===== config.mk =====
export PLATFORM = ihp-sg13g2
export DESIGN_NAME = sync_fifo_param
export DESIGN_NICKNAME = d
export VERILOG_FILES = /design/src/rtl/fifo_pkg.sv /design/src/rtl/fifo_mem_dp.sv /design/src/rtl/sync_fifo_param.sv
export SDC_FILE = /design/constraint.sdc
export NUM_CORES = 1
export LEC_CHECK = 0
export BUFFER_PORTS_ARGS = -buffer_cell sg13g2_buf_2
export CORE_MARGIN = 24
export CORE_UTILIZATION = 60
export CTS_CLUSTER_SIZE = 8
export DETAILED_ROUTE_END_ITERATION = 8
export PLACE_DENSITY = 0.91
export SYNTH_ARGS = -nofsm -noshare
export SYNTH_HDL_FRONTEND = slang
export SYNTH_SLANG_ARGS = --single-unit

===== constraint.sdc =====
create_clock -name clk -period 1.35 [get_ports clk]
set_input_delay 0.2025 -clock clk [delete_from_list [all_inputs] [get_ports clk]]
set_output_delay 0.2025 -clock clk [all_outputs]
set_load 0.05 [all_outputs]

===== src/rtl/fifo_pkg.sv =====
// Shared constants and width helpers for the synchronous FIFO family.
package fifo_pkg;

  localparam int DEF_DATA_W = 32;
  localparam int DEF_DEPTH  = 8;

  function automatic int clog2(input int value);
    int r;
    int v;
    r = 0;
    v = value - 1;
    while (v > 0) begin
      r = r + 1;
      v = v >> 1;
    end
    return r;
  endfunction

  // One extra bit over the storage index so full and empty can be told apart.
  localparam int DEF_PTR_W = clog2(DEF_DEPTH) + 1;

endpackage


===== src/rtl/fifo_mem_dp.sv =====
// Simple dual-port storage: one write port, one registered read port, no reset.
module fifo_mem_dp
  import fifo_pkg::*;
#(
  parameter  int DATA_W = DEF_DATA_W,
  parameter  int DEPTH  = DEF_DEPTH,
  localparam int ADDR_W = clog2(DEPTH)
) (
  input  logic              clk,
  input  logic              wr_en_i,
  input  logic [ADDR_W-1:0] wr_addr_i,
  input  logic [DATA_W-1:0] wr_data_i,
  input  logic              rd_en_i,
  input  logic [ADDR_W-1:0] rd_addr_i,
  output logic [DATA_W-1:0] rd_data_o
);

  logic [DATA_W-1:0] mem_q [DEPTH];
  logic [DATA_W-1:0] rd_data_q;

  // Read-before-write on a shared address, which the full-FIFO read+write case needs.
  always_ff @(posedge clk) begin
    if (wr_en_i) mem_q[wr_addr_i] <= wr_data_i;
    if (rd_en_i) rd_data_q <= mem_q[rd_addr_i];
  end

  assign rd_data_o = rd_data_q;

endmodule


===== src/rtl/sync_fifo_param.sv =====
// Parametrised single-clock FIFO with occupancy flags and a registered read path.
// Define SYNC_FIFO_ERR_FLAGS_EN to add sticky overflow/underflow outputs.
module sync_fifo_param
  import fifo_pkg::*;
#(
  parameter  int DATA_W = DEF_DATA_W,
  parameter  int DEPTH  = DEF_DEPTH,
  parameter  int AF_LVL = 6,
  parameter  int AE_LVL = 1,
  localparam int ADDR_W = clog2(DEPTH)
) (
  input  logic              clk,
  input  logic              rst,
  input  logic              wr_en,
  input  logic [DATA_W-1:0] wr_data,
  input  logic              rd_en,
  output logic [DATA_W-1:0] rd_data,
  output logic              rd_valid,
  output logic              full,
  output logic              empty,
  output logic              almost_full,
  output logic              almost_empty,
  output logic [ADDR_W:0]   count
`ifdef SYNC_FIFO_ERR_FLAGS_EN
  ,
  output logic              overflow,
  output logic              underflow
`endif
);

  localparam logic [ADDR_W:0] AF_CNT = (ADDR_W+1)'(AF_LVL);
  localparam logic [ADDR_W:0] AE_CNT = (ADDR_W+1)'(AE_LVL);

  logic [ADDR_W:0]   wr_ptr_q, wr_ptr_d;
  logic [ADDR_W:0]   rd_ptr_q, rd_ptr_d;
  logic [ADDR_W:0]   count_q, count_d;
  logic              rd_valid_q;
  logic              rd_seen_q;
  logic              rd_acc, wr_acc;
  logic [DATA_W-1:0] mem_rdata;

  assign empty        = (wr_ptr_q == rd_ptr_q);
  assign full         = (wr_ptr_q[ADDR_W] != rd_ptr_q[ADDR_W]) &&
                        (wr_ptr_q[ADDR_W-1:0] == rd_ptr_q[ADDR_W-1:0]);
  assign almost_full  = (count_q >= AF_CNT);
  assign almost_empty = (count_q <= AE_CNT);
  assign count        = count_q;
  assign rd_valid     = rd_valid_q;

  always_comb begin
    rd_acc   = rd_en && !empty;
    wr_acc   = wr_en && (!full || rd_acc);
    wr_ptr_d = wr_acc ? wr_ptr_q + 1'b1 : wr_ptr_q;
    rd_ptr_d = rd_acc ? rd_ptr_q + 1'b1 : rd_ptr_q;
    count_d  = count_q;
    case ({wr_acc, rd_acc})
      2'b10:   count_d = count_q + 1'b1;
      2'b01:   count_d = count_q - 1'b1;
      default: count_d = count_q;
    endcase
  end

  always_ff @(posedge clk or posedge rst) begin
    if (rst) begin
      wr_ptr_q   <= '0;
      rd_ptr_q   <= '0;
      count_q    <= '0;
      rd_valid_q <= 1'b0;
      rd_seen_q  <= 1'b0;
    end else begin
      wr_ptr_q   <= wr_ptr_d;
      rd_ptr_q   <= rd_ptr_d;
      count_q    <= count_d;
      rd_valid_q <= rd_acc;
      rd_seen_q  <= rd_seen_q | rd_acc;
    end
  end

  // The RAM output register has no reset; mask it until a read lands after reset.
  assign rd_data = rd_seen_q ? mem_rdata : '0;

  fifo_mem_dp #(
    .DATA_W (DATA_W),
    .DEPTH  (DEPTH)
  ) u_mem (
    .clk       (clk),
    .wr_en_i   (wr_acc),
    .wr_addr_i (wr_ptr_q[ADDR_W-1:0]),
    .wr_data_i (wr_data),
    .rd_en_i   (rd_acc),
    .rd_addr_i (rd_ptr_q[ADDR_W-1:0]),
    .rd_data_o (mem_rdata)
  );

`ifdef SYNC_FIFO_ERR_FLAGS_EN
  logic overflow_q, underflow_q;

  always_ff @(posedge clk or posedge rst) begin
    if (rst) begin
      overflow_q  <= 1'b0;
      underflow_q <= 1'b0;
    end else begin
      if (wr_en && full && !rd_acc) overflow_q  <= 1'b1;
      if (rd_en && empty)           underflow_q <= 1'b1;
    end
  end

  assign overflow  = overflow_q;
  assign underflow = underflow_q;
`endif

endmodule


# [Word level (Yosys, flattened, before mapping)]
# Memories as Yosys holds them, arrays and structs flattened. A register that Yosys moved wholly into a read port is not among the register bits.
# Cells that the tools add are included.
[classes] n_addsub=4 order_cmp=2 eq_ne=5 mux=4 n_bitwise=1 reduce_logical=7
[op_table] operator="32-bit two-way mux" n=1
[op_table] operator="4-bit by 1-bit adder with 4-bit output, second input constant" n=3
[op_table] operator="4-bit case mux with 2 select lines" n=1
[op_table] operator="4-bit == test" n=1
[op_table] operator="4-bit by 3-bit greater-or-equal comparator with 1-bit output, second input constant" n=1
[op_table] operator="4-bit by 1-bit less-or-equal comparator with 1-bit output, second input constant" n=1
[op_table] operator="4-bit by 1-bit subtractor with 4-bit output, second input constant" n=1
[op_table] operator="3-bit == test" n=1
[op_table] operator="1-bit logical AND" n=3
[op_table] operator="2-bit by 1-bit == test with 1-bit output, second input constant" n=1
[op_table] operator="2-bit == test, second input constant" n=1
[op_table] operator="1-bit zero test" n=2
[op_table] operator="1-bit two-way mux" n=2
[op_table] operator="2-bit nonzero test" n=1
[op_table] operator="1-bit logical OR" n=1
[op_table] operator="1-bit inequality test" n=1
[op_table] operator="1-bit bitwise OR" n=1
[word_totals] register_bits=14 mem_bits_rw=256 in_bits=36 output_inout_bits=41 elab_cells=29 n_memories=1
[memory_table] memory="u_mem.mem_q" words=8 word_bits=32 rd=1 rd_ports_with_merged_regs=1 wr=1 line="fifo_mem_dp.sv:18" text="logic [DATA_W-1:0] mem_q [DEPTH];"

# [Depth between registers and ports, before layout]
# Gate-level depths: netlist of the first run.
[depth] ltp_word=7 ltp_mapped=9 ltp_nobuf=5

# [Modules after synthesis]
# From an unflattened synthesis of the first run, not the netlist that was laid out.
[hier_totals] cells_unflattened=941 area_unflattened_um2=26321.5
[by_module_without_submodules] mod="fifo_mem_dp" instances=1 cells_each=837 area_per_inst_um2=24697.6 seq_area_each_um2=14108.8
[by_module_without_submodules] mod="sync_fifo_param" instances=1 cells_each=104 area_per_inst_um2=1623.9 seq_area_each_um2=685.8

# [Least setup slack after synthesis of the first run]
# OpenSTA, ideal clock, no wires.
[synth_path] path_kind="register -> register" start="register wr_ptr_q[1]" end="memory u_mem.mem_q[3][10] in the netlist's numbering" setup_time_ns=0.122 arrival_time_ns=1.508 required_time_ns=1.228 setup_slack_ns=-0.280 stages_incl_launch_ff=10 path_buffers=4 synth_period_minus_slack_ns=1.630 cell_sequence="dfrbpq_1 -> buf_8 -> xor2_1 -> nor4_2 -> nand2_2 -> buf_8 -> nand4_1 -> buf_8 -> buf_16 -> mux2_1"
[synth_between] elab_chain_cells=7 elab_cells_between_ends=10 cone_classes="eq/ne: 2; mux: 2; reduce/logical: 6"
[synth_rtl] element="start: declaration" line="sync_fifo_param.sv:34" text="logic [ADDR_W:0] wr_ptr_q, wr_ptr_d;"
[synth_rtl] element="start signal: assignment" line="sync_fifo_param.sv:71" text="wr_ptr_q <= wr_ptr_d;"
[synth_rtl] element="3-bit == test" line="sync_fifo_param.sv:44" text="(wr_ptr_q[ADDR_W-1:0] == rd_ptr_q[ADDR_W-1:0]);"
[synth_rtl] element="1-bit logical AND" line="sync_fifo_param.sv:43" text="assign full = (wr_ptr_q[ADDR_W] != rd_ptr_q[ADDR_W]) &&"
[synth_rtl] element="net full" line="sync_fifo_param.sv:19" text="output logic full,"
[synth_rtl] element="1-bit zero test" line="sync_fifo_param.sv:52" text="wr_acc = wr_en && (!full || rd_acc);"
[synth_rtl] element="1-bit logical OR" line="sync_fifo_param.sv:52"
[synth_rtl] element="1-bit logical AND" line="sync_fifo_param.sv:52"
[synth_rtl] element="1-bit two-way mux" line="fifo_mem_dp.sv:23" text="if (wr_en_i) mem_q[wr_addr_i] <= wr_data_i;"
[synth_rtl] element="1-bit two-way mux (not written as such)" line="fifo_mem_dp.sv:23"
[synth_rtl] element="end: declaration" line="fifo_mem_dp.sv:18"
# The timed path passes the listed nets, and every way through them passes these cells.

# [Worst setup path after layout of the first run]
[layout_path] start="register rd_ptr_q[1]" end="memory u_mem.mem_q[6][26] in the netlist's numbering"
[layout_between] elab_chain_cells=7 elab_cells_between_ends=10 cone_classes="eq/ne: 2; mux: 2; reduce/logical: 6"
[layout_rtl] element="start: declaration" line="sync_fifo_param.sv:35" text="logic [ADDR_W:0] rd_ptr_q, rd_ptr_d;"
[layout_rtl] element="start signal: assignment" line="sync_fifo_param.sv:72" text="rd_ptr_q <= rd_ptr_d;"
[layout_rtl] element="4-bit == test or 3-bit == test (tied branches)" line="sync_fifo_param.sv:42, sync_fifo_param.sv:44"
[layout_rtl] element="1-bit zero test or 1-bit logical AND (tied branches)" line="sync_fifo_param.sv:51, sync_fifo_param.sv:43"
[layout_rtl] element="1-bit logical AND or 1-bit zero test (tied branches)" line="sync_fifo_param.sv:51, sync_fifo_param.sv:52"
[layout_rtl] element="1-bit logical OR *" line="sync_fifo_param.sv:52"
[layout_rtl] element="1-bit logical AND *" line="sync_fifo_param.sv:52"
[layout_rtl] element="1-bit two-way mux *" line="fifo_mem_dp.sv:23"
[layout_rtl] element="1-bit two-way mux (not written as such) *" line="fifo_mem_dp.sv:23"
# Every way passes the cells marked *; elsewhere a longest branch is shown, timed or not.

==> flow_summary.toml, run 1 <==
[route]
wire_per_inst_um = 38.7
drc = 0
wirelength_um = 54700
viasPerCell = 6.64
ant_nets = 0
drt_first_pass_iters = 5
drt_iter0_markers = 816
route.vias.total = 9396

[worst_setup_path]
start_kind = "register"
crit_path_end_kind = "register"
critPathMostFrequentCell = "buf_8"
crit_slowest_cell = "nand4_1"
arrival_ps = 1620
critPathTopFamily = "simple AND/OR/NAND/NOR gates"
cp.required_ps = 1530
path_max_fanout = 8
r2r-end = "u_mem.mem_q[6][26]"
slowest_delay_ps = 240
r2r_slack_ps = -90
reg2reg_from = "rd_ptr_q[1]"
worstSetupPathType = "reg -> reg"
cp_cell_sequence = "xor2_1 > nor4_2 > nand2_2 > buf_8 > nand4_1 > buf_8 > buf_16 > mux2_1"
path_depth = 8
cp_num_buf_inv = 3
rr_worst_depth = 8

[clocking]
h-tree-depth = 3
tritoncts = "done"
max-clock-path-buffers = 3
cts_num_sinks = 302
clock_latency_ps = 310
hold_buffers = 0
numCtsBuffers = 47
cts-root-buf = "buf_8"
clkTransAtPathRegs_ps = 30

[worst_hold_path]
hold_path_class = "in -> reg"
worst_hold_path.endpoint = "u_mem.mem_q[0][31]"
hold_path_depth = 2
hp-start = "wr_data[31]"

[finish]
fin_nets = 1449
final_util_pct = 75.0
area_growth_pct = 22.8
insertedDiodeCount = 0
drive_gt1_share_pct = 19.4
n_fill_cell = 1398

[timing]
setup_viol = 155
fin_worst_skew_ps = 7.29
drv_fanout = 0
rsz0062_at_grt = "true"
final-max-slew-violation-count = 0
holdWs_ps = 144
finalHoldViolCount = 0
fin_crit_ps = 1440
fmaxAchievable_mhz = 696
slew_headroom_pct = 86.9
fin_ws_ps = -87.3
period_share_pct = 106
tightest_slew_ps = 328

[synthesis]
yosysSeqAreaShare_pct = 57.2
synth_comb_area_leader = "multiplexers"
yosysUniqueCellTypes = 31
yosysTopAreaCell = "dfrbpq_1"
synth_cells = 958
ys_top_cells_by_area = "dfrbpq_1 57%, mux2_1 18%, mux4_1 9.4%"
yosysTopAreaCellShare_pct = 57.2
synth_area_um2 = 25900
muxShareOfSynthArea_pct = 27.6
yosysWarnings = 1
synthSimpleGateAreaFrac_pct = 4.69
ys_ff_latch = 302
avgSynthCellArea_um2 = 27.0
synth_compound_area_share_pct = 2.48
synthXorXnorAreaFrac_pct = 0.898
synthFlopType = "dfrbpq_1"

[floorplan]
die-area_um2 = 65300
dieWidth_um = 256
die_y_um = 256
start_util_pct = 61.1
row_count = 54
nWellTaps = 0
core_um2 = 42300
top_level_ports = 77

[grt]
overflow = 0
grt_pass1_vias = 9293
grt_pass1_wl_um = 72200
grt_max_degree = 9
antenna_found_initial = 0
track_usage_pct = 9.64

[place]
dp_hpwl_um = 32200
gp_congestion = 0.499
portBuffers = 76

[pwr]
swShare_pct = 25.5
cellPowerDensity_nw_per_um2 = 1290
internal_power_mw = 30.6
power_mw = 41.0
p_seq_share_pct = 49.6
pwr-share-clk_pct = 18.1
comb_power_share_pct = 32.3
ir_worst_vdd_mv = 7.62
power_switching_mw = 10.4
p_leak_nw = 983

[flow_run]
drv_cap = 0

[status]
violations = "setup timing"
outcome = "complete, but fails checks"
worst max-delay path by stage:
stage,start,to,slack (ps)
after floorplan,rd_ptr_q[0],u_mem.mem_q[3][10],-260
after global placement,rd_ptr_q[2],u_mem.rd_data_o[1],-10
after detailed placement,wr_ptr_q[0],u_mem.mem_q[6][3],-80
after CTS,rd_ptr_q[2],u_mem.mem_q[5][30],-10
after global routing,rd_ptr_q[1],u_mem.mem_q[6][26],-120
final,rd_ptr_q[1],u_mem.mem_q[6][26],-90
worst register-to-register path, stage delays in order, from the launching register on:
cell	delay [ps]
dfrbpq_1	200
xor2_1	210
nor4_2	100
nand2_2	50
buf_8	90
nand4_1	250
buf_8	180
buf_16	90
mux2_1	160
metrics by stage:
step	instances	setup TNS, ps	worst slack [ps]	area, um2
after floorplan	1245	-65650	-259	28400
after global routing	1414	-11390	-123	31800
final	1414	-4130	-87.3	31800
after detailed placement	1332	-1790	-83.7	28500
after global placement	1332	-21.7	-11.8	28500
after CTS	1391	-27.5	-12.2	30800
registers in the layout, summed over array words and instances, names as in the netlist:
signal and flops:
u_mem.mem_q 256, u_mem.rd_data_o 32, count 4, rd_ptr_q 4, wr_ptr_q 4, rd_seen_q 1, rd_valid 1
cells by family after synthesis:
| family | after synthesis |
|---|---|
| simple gates | 136 |
| mux | 323 |
| flops | 302 |
| compound gates | 69 |
| xor+xnor | 16 |
| buf+inv | 111 |
| other cells | 1 |
cells in the mapped netlist, types with 7 or more instances:
| cell type | instances |
|---|---|
| a21oi_1 | 65 |
| and2_1 | 33 |
| buf_1 | 56 |
| buf_16 | 18 |
| buf_2 | 10 |
| buf_8 | 19 |
| dfrbpq_1 | 302 |
| mux2_1 | 259 |
| mux4_1 | 64 |
| nand4_1 | 7 |
| nor2_1 | 40 |
| nor2b_1 | 35 |
| xnor2_1 | 10 |
cell type report:
| class | count | area (um2) | share of cell area [%] |
|---|---|---|---|
| Clock buffer | 49 | 2030 | 6.38 |
| Clock inverter | 1 | 7.26 | 0.0229 |
| Inverter | 5 | 27.2 | 0.0857 |
| Multi-Input combinational cell | 544 | 9400 | 29.6 |
| Sequential cell | 302 | 14800 | 46.6 |
| Tie cell | 288 | 2090 | 6.58 |
| Timing Repair Buffer | 225 | 3400 | 10.7 |
metal layers:
| metal | wire length (um) | vias up | track usage, % |
|---|---|---|---|
| Metal1 | - | 4364 | - |
| Metal2 | 30400 | 4613 | 25.6 |
| Metal3 | 20400 | 417 | 13.7 |
| Metal4 | 3860 | 2 | 0.532 |
| Metal5 | 16 | - | 0 |
placed cells by master (no fill, tap or decap), types with 2 or more instances in the layout:
master / n
nand4_1: 7
a21o_1: 2
inv_1: 5
nor4_2: 2
nor2_2: 16
nor2b_1: 35
dfrbpq_1: 294
nand2_1: 2
mux2_1: 259
nand2_2: 2
a21oi_1: 45
nand3_1: 6
mux4_1: 64
a21oi_2: 20
buf_1: 49
nor3_1: 2
buf_16: 63
xor2_1: 6
buf_4: 12
tiehi: 288
nor4_1: 2
buf_8: 47
xnor2_1: 10
buf_2: 103
nor2_1: 24
dfrbpq_2: 8
and2_1: 33
power by group through the flow:
| stage | clock (mW) | sequential [mW] | combinational [mW] |
|---|---|---|---|
| floorplan | 0 | 19.5 | 10.1 |
| global placement | 0 | 19.9 | 11.3 |
| detailed placement | 0 | 20.1 | 11.7 |
| CTS | 7.35 | 20.1 | 12.2 |
| global route | 7.73 | 20.7 | 14.0 |
| finish | 7.42 | 20.4 | 13.2 |
repair_timing:
item                       CTS  global route
setup buffers                9            24
setup endpoints to repair  209           264
pin swaps                    4            10
resized for setup           25            76
(Power assumes the default switching activity.)
==> inputs of run 2 (changes only) <==
ABC_AREA = 1   (was default)
==> run 2 against run 1 <==
Net effect:
- cell count grew 41%
- setup slack lost 200 ps
- critical endpoint is now u_mem.mem_q[3][30]
- largest power group unchanged
- via count grew 56%
- first-iteration DRC count grew to 2.8 times the previous value
- highest routed layer unchanged
- global-route usage grew 2.5 points
- cell area grew 9.1%
- the flow still finishes with violations (setup timing)
- largest cell class unchanged
- synthesized area shrank 1.9%
- count of clock-buffer cells in the layout is the same
==> flow_summary.toml, run 2 <==
[status]
outcome = "complete, but fails checks"
violations = "setup timing"

[route]
viasPerCell = 7.34
drt_iter0_markers = 2301
route.vias.total = 14600
drt_first_pass_iters = 5
ant_nets = 0
drc = 0
wirelength_um = 83000
wire_per_inst_um = 41.7

[worst_setup_path]
arrival_ps = 1760
path_max_fanout = 8
worstSetupPathType = "reg -> reg"
cp.required_ps = 1470
crit_path_end_kind = "register"
start_kind = "register"
r2r_slack_ps = -290

[clocking]
cts_num_sinks = 302
tritoncts = "done"
max-clock-path-buffers = 3
clkTransAtPathRegs_ps = 30
hold_buffers = 0
numCtsBuffers = 47
h-tree-depth = 3
clock_latency_ps = 320
cts-root-buf = "buf_8"

[synthesis]
synth_area_um2 = 25400
synth.most_common_cell = "nand2_1"
synthTopCellsByCount = "312 x nand2_1, 302 x dfrbpq_1, 286 x o21ai_1"
synthFlopType = "dfrbpq_1"
yosysSeqAreaShare_pct = 58.3
ys_ff_latch = 302
yosysTopAreaCell = "dfrbpq_1"
yosysWarnings = 1
yosysTopAreaCellShare_pct = 58.3
ys_top_cells_by_area = "dfrbpq_1 58%, o21ai_1 10%, nand2_1 8.9%"
synth_cells = 1433
avgSynthCellArea_um2 = 17.7
yosysUniqueCellTypes = 28

[floorplan]
row_count = 53
top_level_ports = 77
start_util_pct = 61.7
dieWidth_um = 254
die_y_um = 254
nWellTaps = 0
die-area_um2 = 64300
core_um2 = 41200

[grt]
overflow = 0
grt_pass1_vias = 12200
grt_pass1_wl_um = 91300
grt_max_degree = 9
antenna_found_initial = 0
track_usage_pct = 12.1

[finish]
final-instance-count-excl-fill = 1992
fin_nets = 2027
largest-register = "u_mem.mem_q"
final_common_cell = "dfrbpq_1"
area_growth_pct = 36.6
drive_gt1_share_pct = 24.4
final_cell_mix = "294 x dfrbpq_1, 288 x tiehi, 286 x o21ai_1"
largest_reg_flops = 256
insertedDiodeCount = 0
n_fill_cell = 1028

[place]
preCtsSetupSlack_ps = -181
gp_congestion = 0.516
dp_cells = 1883
portBuffers = 76
dp_hpwl_um = 38400

[timing]
fin_worst_skew_ps = 18.2
tightest_slew_ps = 334
fin_crit_ps = 1640
slew_headroom_pct = 86.7
final-max-slew-violation-count = 0
fin_ws_ps = -288
drv_fanout = 0
fmaxAchievable_mhz = 611
finalHoldViolCount = 0
period_share_pct = 121
rsz0062_at_grt = "true"
setup_viol = 280

[flow_run]
drv_cap = 0

[pwr]
ir_worst_vdd_mv = 25.0
p_leak_nw = 806
cellPowerDensity_nw_per_um2 = 1230

[worst_hold_path]
hold_path_class = "in -> reg"
==> run 2: changes by cell type after synthesis, sizes merged, moves of 14 or more <==
cell,delta
mux2,-220
a221oi,+39
nand2,+312
and2,-33
inv,+94
a21oi,-34
a21o,+26
nand3,+31
o21ai,+286
nand2b,+49
nor3,+14
a22oi,+20
mux4,-64
nor2,-26
==> run 2: cell families after synthesis <==
family,after synthesis,share of synthesized area (%)
flip-flops,302,58.3
multiplexers,39,2.79
AND/OR/NAND/NOR,467,14.6
buffers and inverters,205,7.64
AO/OA/AOI/OAI,406,15.9
XOR/XNOR,13,0.744
other,1,0.0286
==> run 2: worst max-delay path: stages, from the launching register on <==
cell and delay (ps):
dfrbpq_1 190, xnor2_1 120, nand2_1 70, nor3_2 60, nand2b_2 50, nand2_2 140, nor3_2 160, nand2_2 130
buf_8 120, buf_16 100, buf_16 90, o21ai_1 220
==> run 2: layer usage <==
| layer | track usage, % | vias to the layer above | wire length [um] |
|---|---|---|---|
| Metal5 | 0 | - | 206 |
| Metal3 | 17.2 | 1765 | 31100 |
| Metal4 | 1.97 | 45 | 15500 |
| Metal1 | - | 5904 | - |
| Metal2 | 31.1 | 6909 | 36200 |
==> run 2: where the power goes <==
part	switching [mW]	internal, mW
sequential	2.10	17.7
clock	2.90	4.79
combinational	8.82	6.43
==> run 2: area by class of cell <==
type | count | area, um2 | share of cell area (%)
Clock buffer | 49 | 2030 | 5.85
Clock inverter | 1 | 7.26 | 0.0209
Inverter | 99 | 568 | 1.64
Multi-Input combinational cell | 925 | 9290 | 26.8
Sequential cell | 302 | 14800 | 42.7
Tie cell | 288 | 2090 | 6.03
Timing Repair Buffer | 328 | 5870 | 16.9
==> run 2: timing repair <==
item / 4_1_cts / 5_1_grt
pin swaps: 6 / 18
resized for setup: 58 / 348
hold endpoints to repair: 0 / 0
setup buffers: 9 / 53
setup endpoints to repair: 270 / 282
==> run 2: metrics by stage <==
stage               utilization, %  hold WS, ps  power [mW]  TNS (ps)  cell area, um2
floorplan                        -          264        26.6    -14920           28100
global placement              70.2          275        29.1      -394           28900
detailed placement            70.2          279        29.7     -4030           28900
CTS                           75.9          153        37.7     -11.8           31300
global route                  84.2          177        43.8    -45040           34700
finish                        84.2          196        42.7    -29900           34700
==> run 2: path summary, 6_finish.rpt <==
kind / start / cells past startpoint / end
min in group asynchronous: rst / 2 / rd_seen_q
worst min-delay path: wr_en / 4 / count[1]
worst min register to register: wr_ptr_q[3] / 1 / wr_ptr_q[3]
max in group asynchronous: rst / 3 / wr_ptr_q[3]
worst max-delay path: wr_ptr_q[1] / 11 / u_mem.mem_q[3][30]
worst max register to register: wr_ptr_q[1] / 11 / u_mem.mem_q[3][30]
==> inputs of run 3 (changes only) <==
clock period = 1.67 ns   (was 1.35 ns; I/O delays follow)
==> run 3 against run 2 <==
Net effect:
- the run still ends with setup timing unresolved
- sequential share of layout area up 6.0 points
- setup slack better by 190 ps
- hold slack better by 43 ps
- count of clock-buffer cells in the layout unchanged
- first-iteration DRC count down 52%
- clock power down 22%
- fmax down 7.4%
- highest routed layer unchanged
==> flow_summary.toml, run 3 (synthesis gave the netlist of run 2 again) <==
[status]
outcome = "complete, but fails checks"
violations = "setup timing"

[pwr]
pwr-share-clk_pct = 20.0
p_leak_nw = 916
internal_power_mw = 21.4
swShare_pct = 28.8
ir_worst_vdd_mv = 31.2
power_mw = 30.0
p_seq_share_pct = 51.8
cellPowerDensity_nw_per_um2 = 988
power_switching_mw = 8.63
comb_power_share_pct = 28.2

[timing]
slew_headroom_pct = 88.1
fin_ws_ps = -98.5
setup_viol = 9
fin_crit_ps = 1770
finalHoldViolCount = 0
fin_worst_skew_ps = 9.81
tightest_slew_ps = 298
rsz0062_at_grt = "true"
drv_fanout = 0
period_share_pct = 106
fmaxAchievable_mhz = 565
final-max-slew-violation-count = 0
holdWs_ps = 239

[worst_setup_path]
cp.required_ps = 1820
arrival_ps = 1920
path_max_fanout = 8
worstSetupPathType = "reg -> reg"
crit_path_end_kind = "register"
start_kind = "register"

[place]
portBuffers = 76
place_area_um2 = 28300
gp_congestion = 0.519
dp_cells = 1858
dp_hpwl_um = 37700

[route]
wl_metal2_um = 27700
routed.top_layer = "Metal5"
drt_first_pass_iters = 4
wire_per_inst_um = 28.7
metal3_wirelength_um = 23500
drc = 0
ant_nets = 0
wirelength_um = 55000
wl_metal4_um = 3790
viasPerCell = 6.30
route.vias.total = 12100
drt_iter0_markers = 1115

[finish]
largest-register = "u_mem.mem_q"
final_common_cell = "nand2_1"
final-instance-count-excl-fill = 1914
design_area_um2 = 30400
drive_gt1_share_pct = 10.7
area_growth_pct = 19.7
fin_nets = 1949
n_fill_cell = 1578
insertedDiodeCount = 0
final_cell_mix = "308 x nand2_1, 302 x dfrbpq_1, 288 x tiehi"
largest_reg_flops = 256

[grt]
overflow = 0
grt_max_degree = 9
grt_pass1_wl_um = 84000
track_usage_pct = 11.0
grt_pass1_vias = 11700
antenna_found_initial = 0

[floorplan]
row_count = 53
start_util_pct = 61.7
die_y_um = 254
dieWidth_um = 254
core_um2 = 41200
die-area_um2 = 64300
top_level_ports = 77
nWellTaps = 0

[clocking]
cts_num_sinks = 302
max-clock-path-buffers = 3
clkTransAtPathRegs_ps = 30
cts-root-buf = "buf_8"
numCtsBuffers = 47
h-tree-depth = 3
clock_latency_ps = 310
hold_buffers = 0
tritoncts = "done"

[worst_hold_path]
hold_path_class = "in -> reg"

[flow_run]
drv_cap = 0
run 3: changes by cell type in the layout (fill, tap and decap cells not counted), moves of 4 or more:
cell,before,now
buf_2,114,122
nand2_1,164,308
nand2_2,152,8
dfrbpq_2,8,0
buf_4,18,7
inv_1,93,97
buf_8,69,20
nor3_1,7,13
nor3_2,9,3
dfrbpq_1,294,302
buf_16,97,40
buf_1,79,110
run 3: cell type report:
| class | instances | area (um2) | share of cell area [%] |
|---|---|---|---|
| clock buffers | 49 | 2030 | 6.67 |
| tie cells | 288 | 2090 | 6.88 |
| multi-input cells | 925 | 8650 | 28.5 |
| flip-flops and latches | 302 | 14800 | 48.7 |
| clock inverters | 1 | 7.26 | 0.0239 |
| repair buffers | 250 | 2270 | 7.46 |
| inverters | 99 | 543 | 1.79 |
run 3: path summary, 6_finish.rpt:
check / start / endpoint / depth (start not counted) / slack [ps]
max in group asynchronous: rst / rd_ptr_q[1] / 3 / 1040
worst max-delay path: wr_ptr_q[2] / u_mem.mem_q[0][22] / 9 / -100
worst min-delay path: wr_en / wr_ptr_q[0] / 3 / 240
worst max register to register: wr_ptr_q[2] / u_mem.mem_q[0][22] / 9 / -100
min in group asynchronous: rst / count[3] / 2 / 320
worst min register to register: u_mem.mem_q[6][7] / u_mem.mem_q[6][7] / 2 / 290
run 3: power groups by stage:
stage	Combinational, mW	Clock (mW)	Sequential (mW)
after floorplan	5.90	0	15.1
after global placement	7.61	0	15.4
final	8.46	5.99	15.6
after global routing	9.20	6.22	15.8
after detailed placement	8.00	0	15.5
after CTS	8.27	5.96	15.5
run 3: stage by stage:
| stage | TNS, ps | util, % | worst slack [ps] |
|---|---|---|---|
| 2_1_floorplan | 0 | - | 233 |
| 3_3_place_gp | 0 | 68.7 | 92.6 |
| 3_5_place_dp | 0 | 68.7 | 48.3 |
| 4_1_cts | 0 | 73.6 | 9.22 |
| 5_1_grt | -2410 | 73.8 | -156 |
| 6_report | -268 | 73.8 | -98.5 |
run 3: routing by layer:
layer	global-route usage (%)	up-vias
Metal1	-	5749
Metal2	28.1	5647
Metal3	16.6	649
Metal4	0.589	6
Metal5	0	-
run 3: timing repair:
item	in CTS	in global routing
hold endpoints to repair	0	0
endpoints found under the setup margin	3	101
pin swaps	0	2
gates resized for setup	3	14
gates cloned	0	0
setup buffers	0	6
run 3: worst max-delay path, stage by stage, from the launching register on:
cell      delay [ps]
dfrbpq_1         250
xor2_1           200
nor3_2            90
nand2b_2          50
nand2_2          110
nor2_1           220
nand2_2          230
buf_2            170
buf_4            120
o21ai_1          170
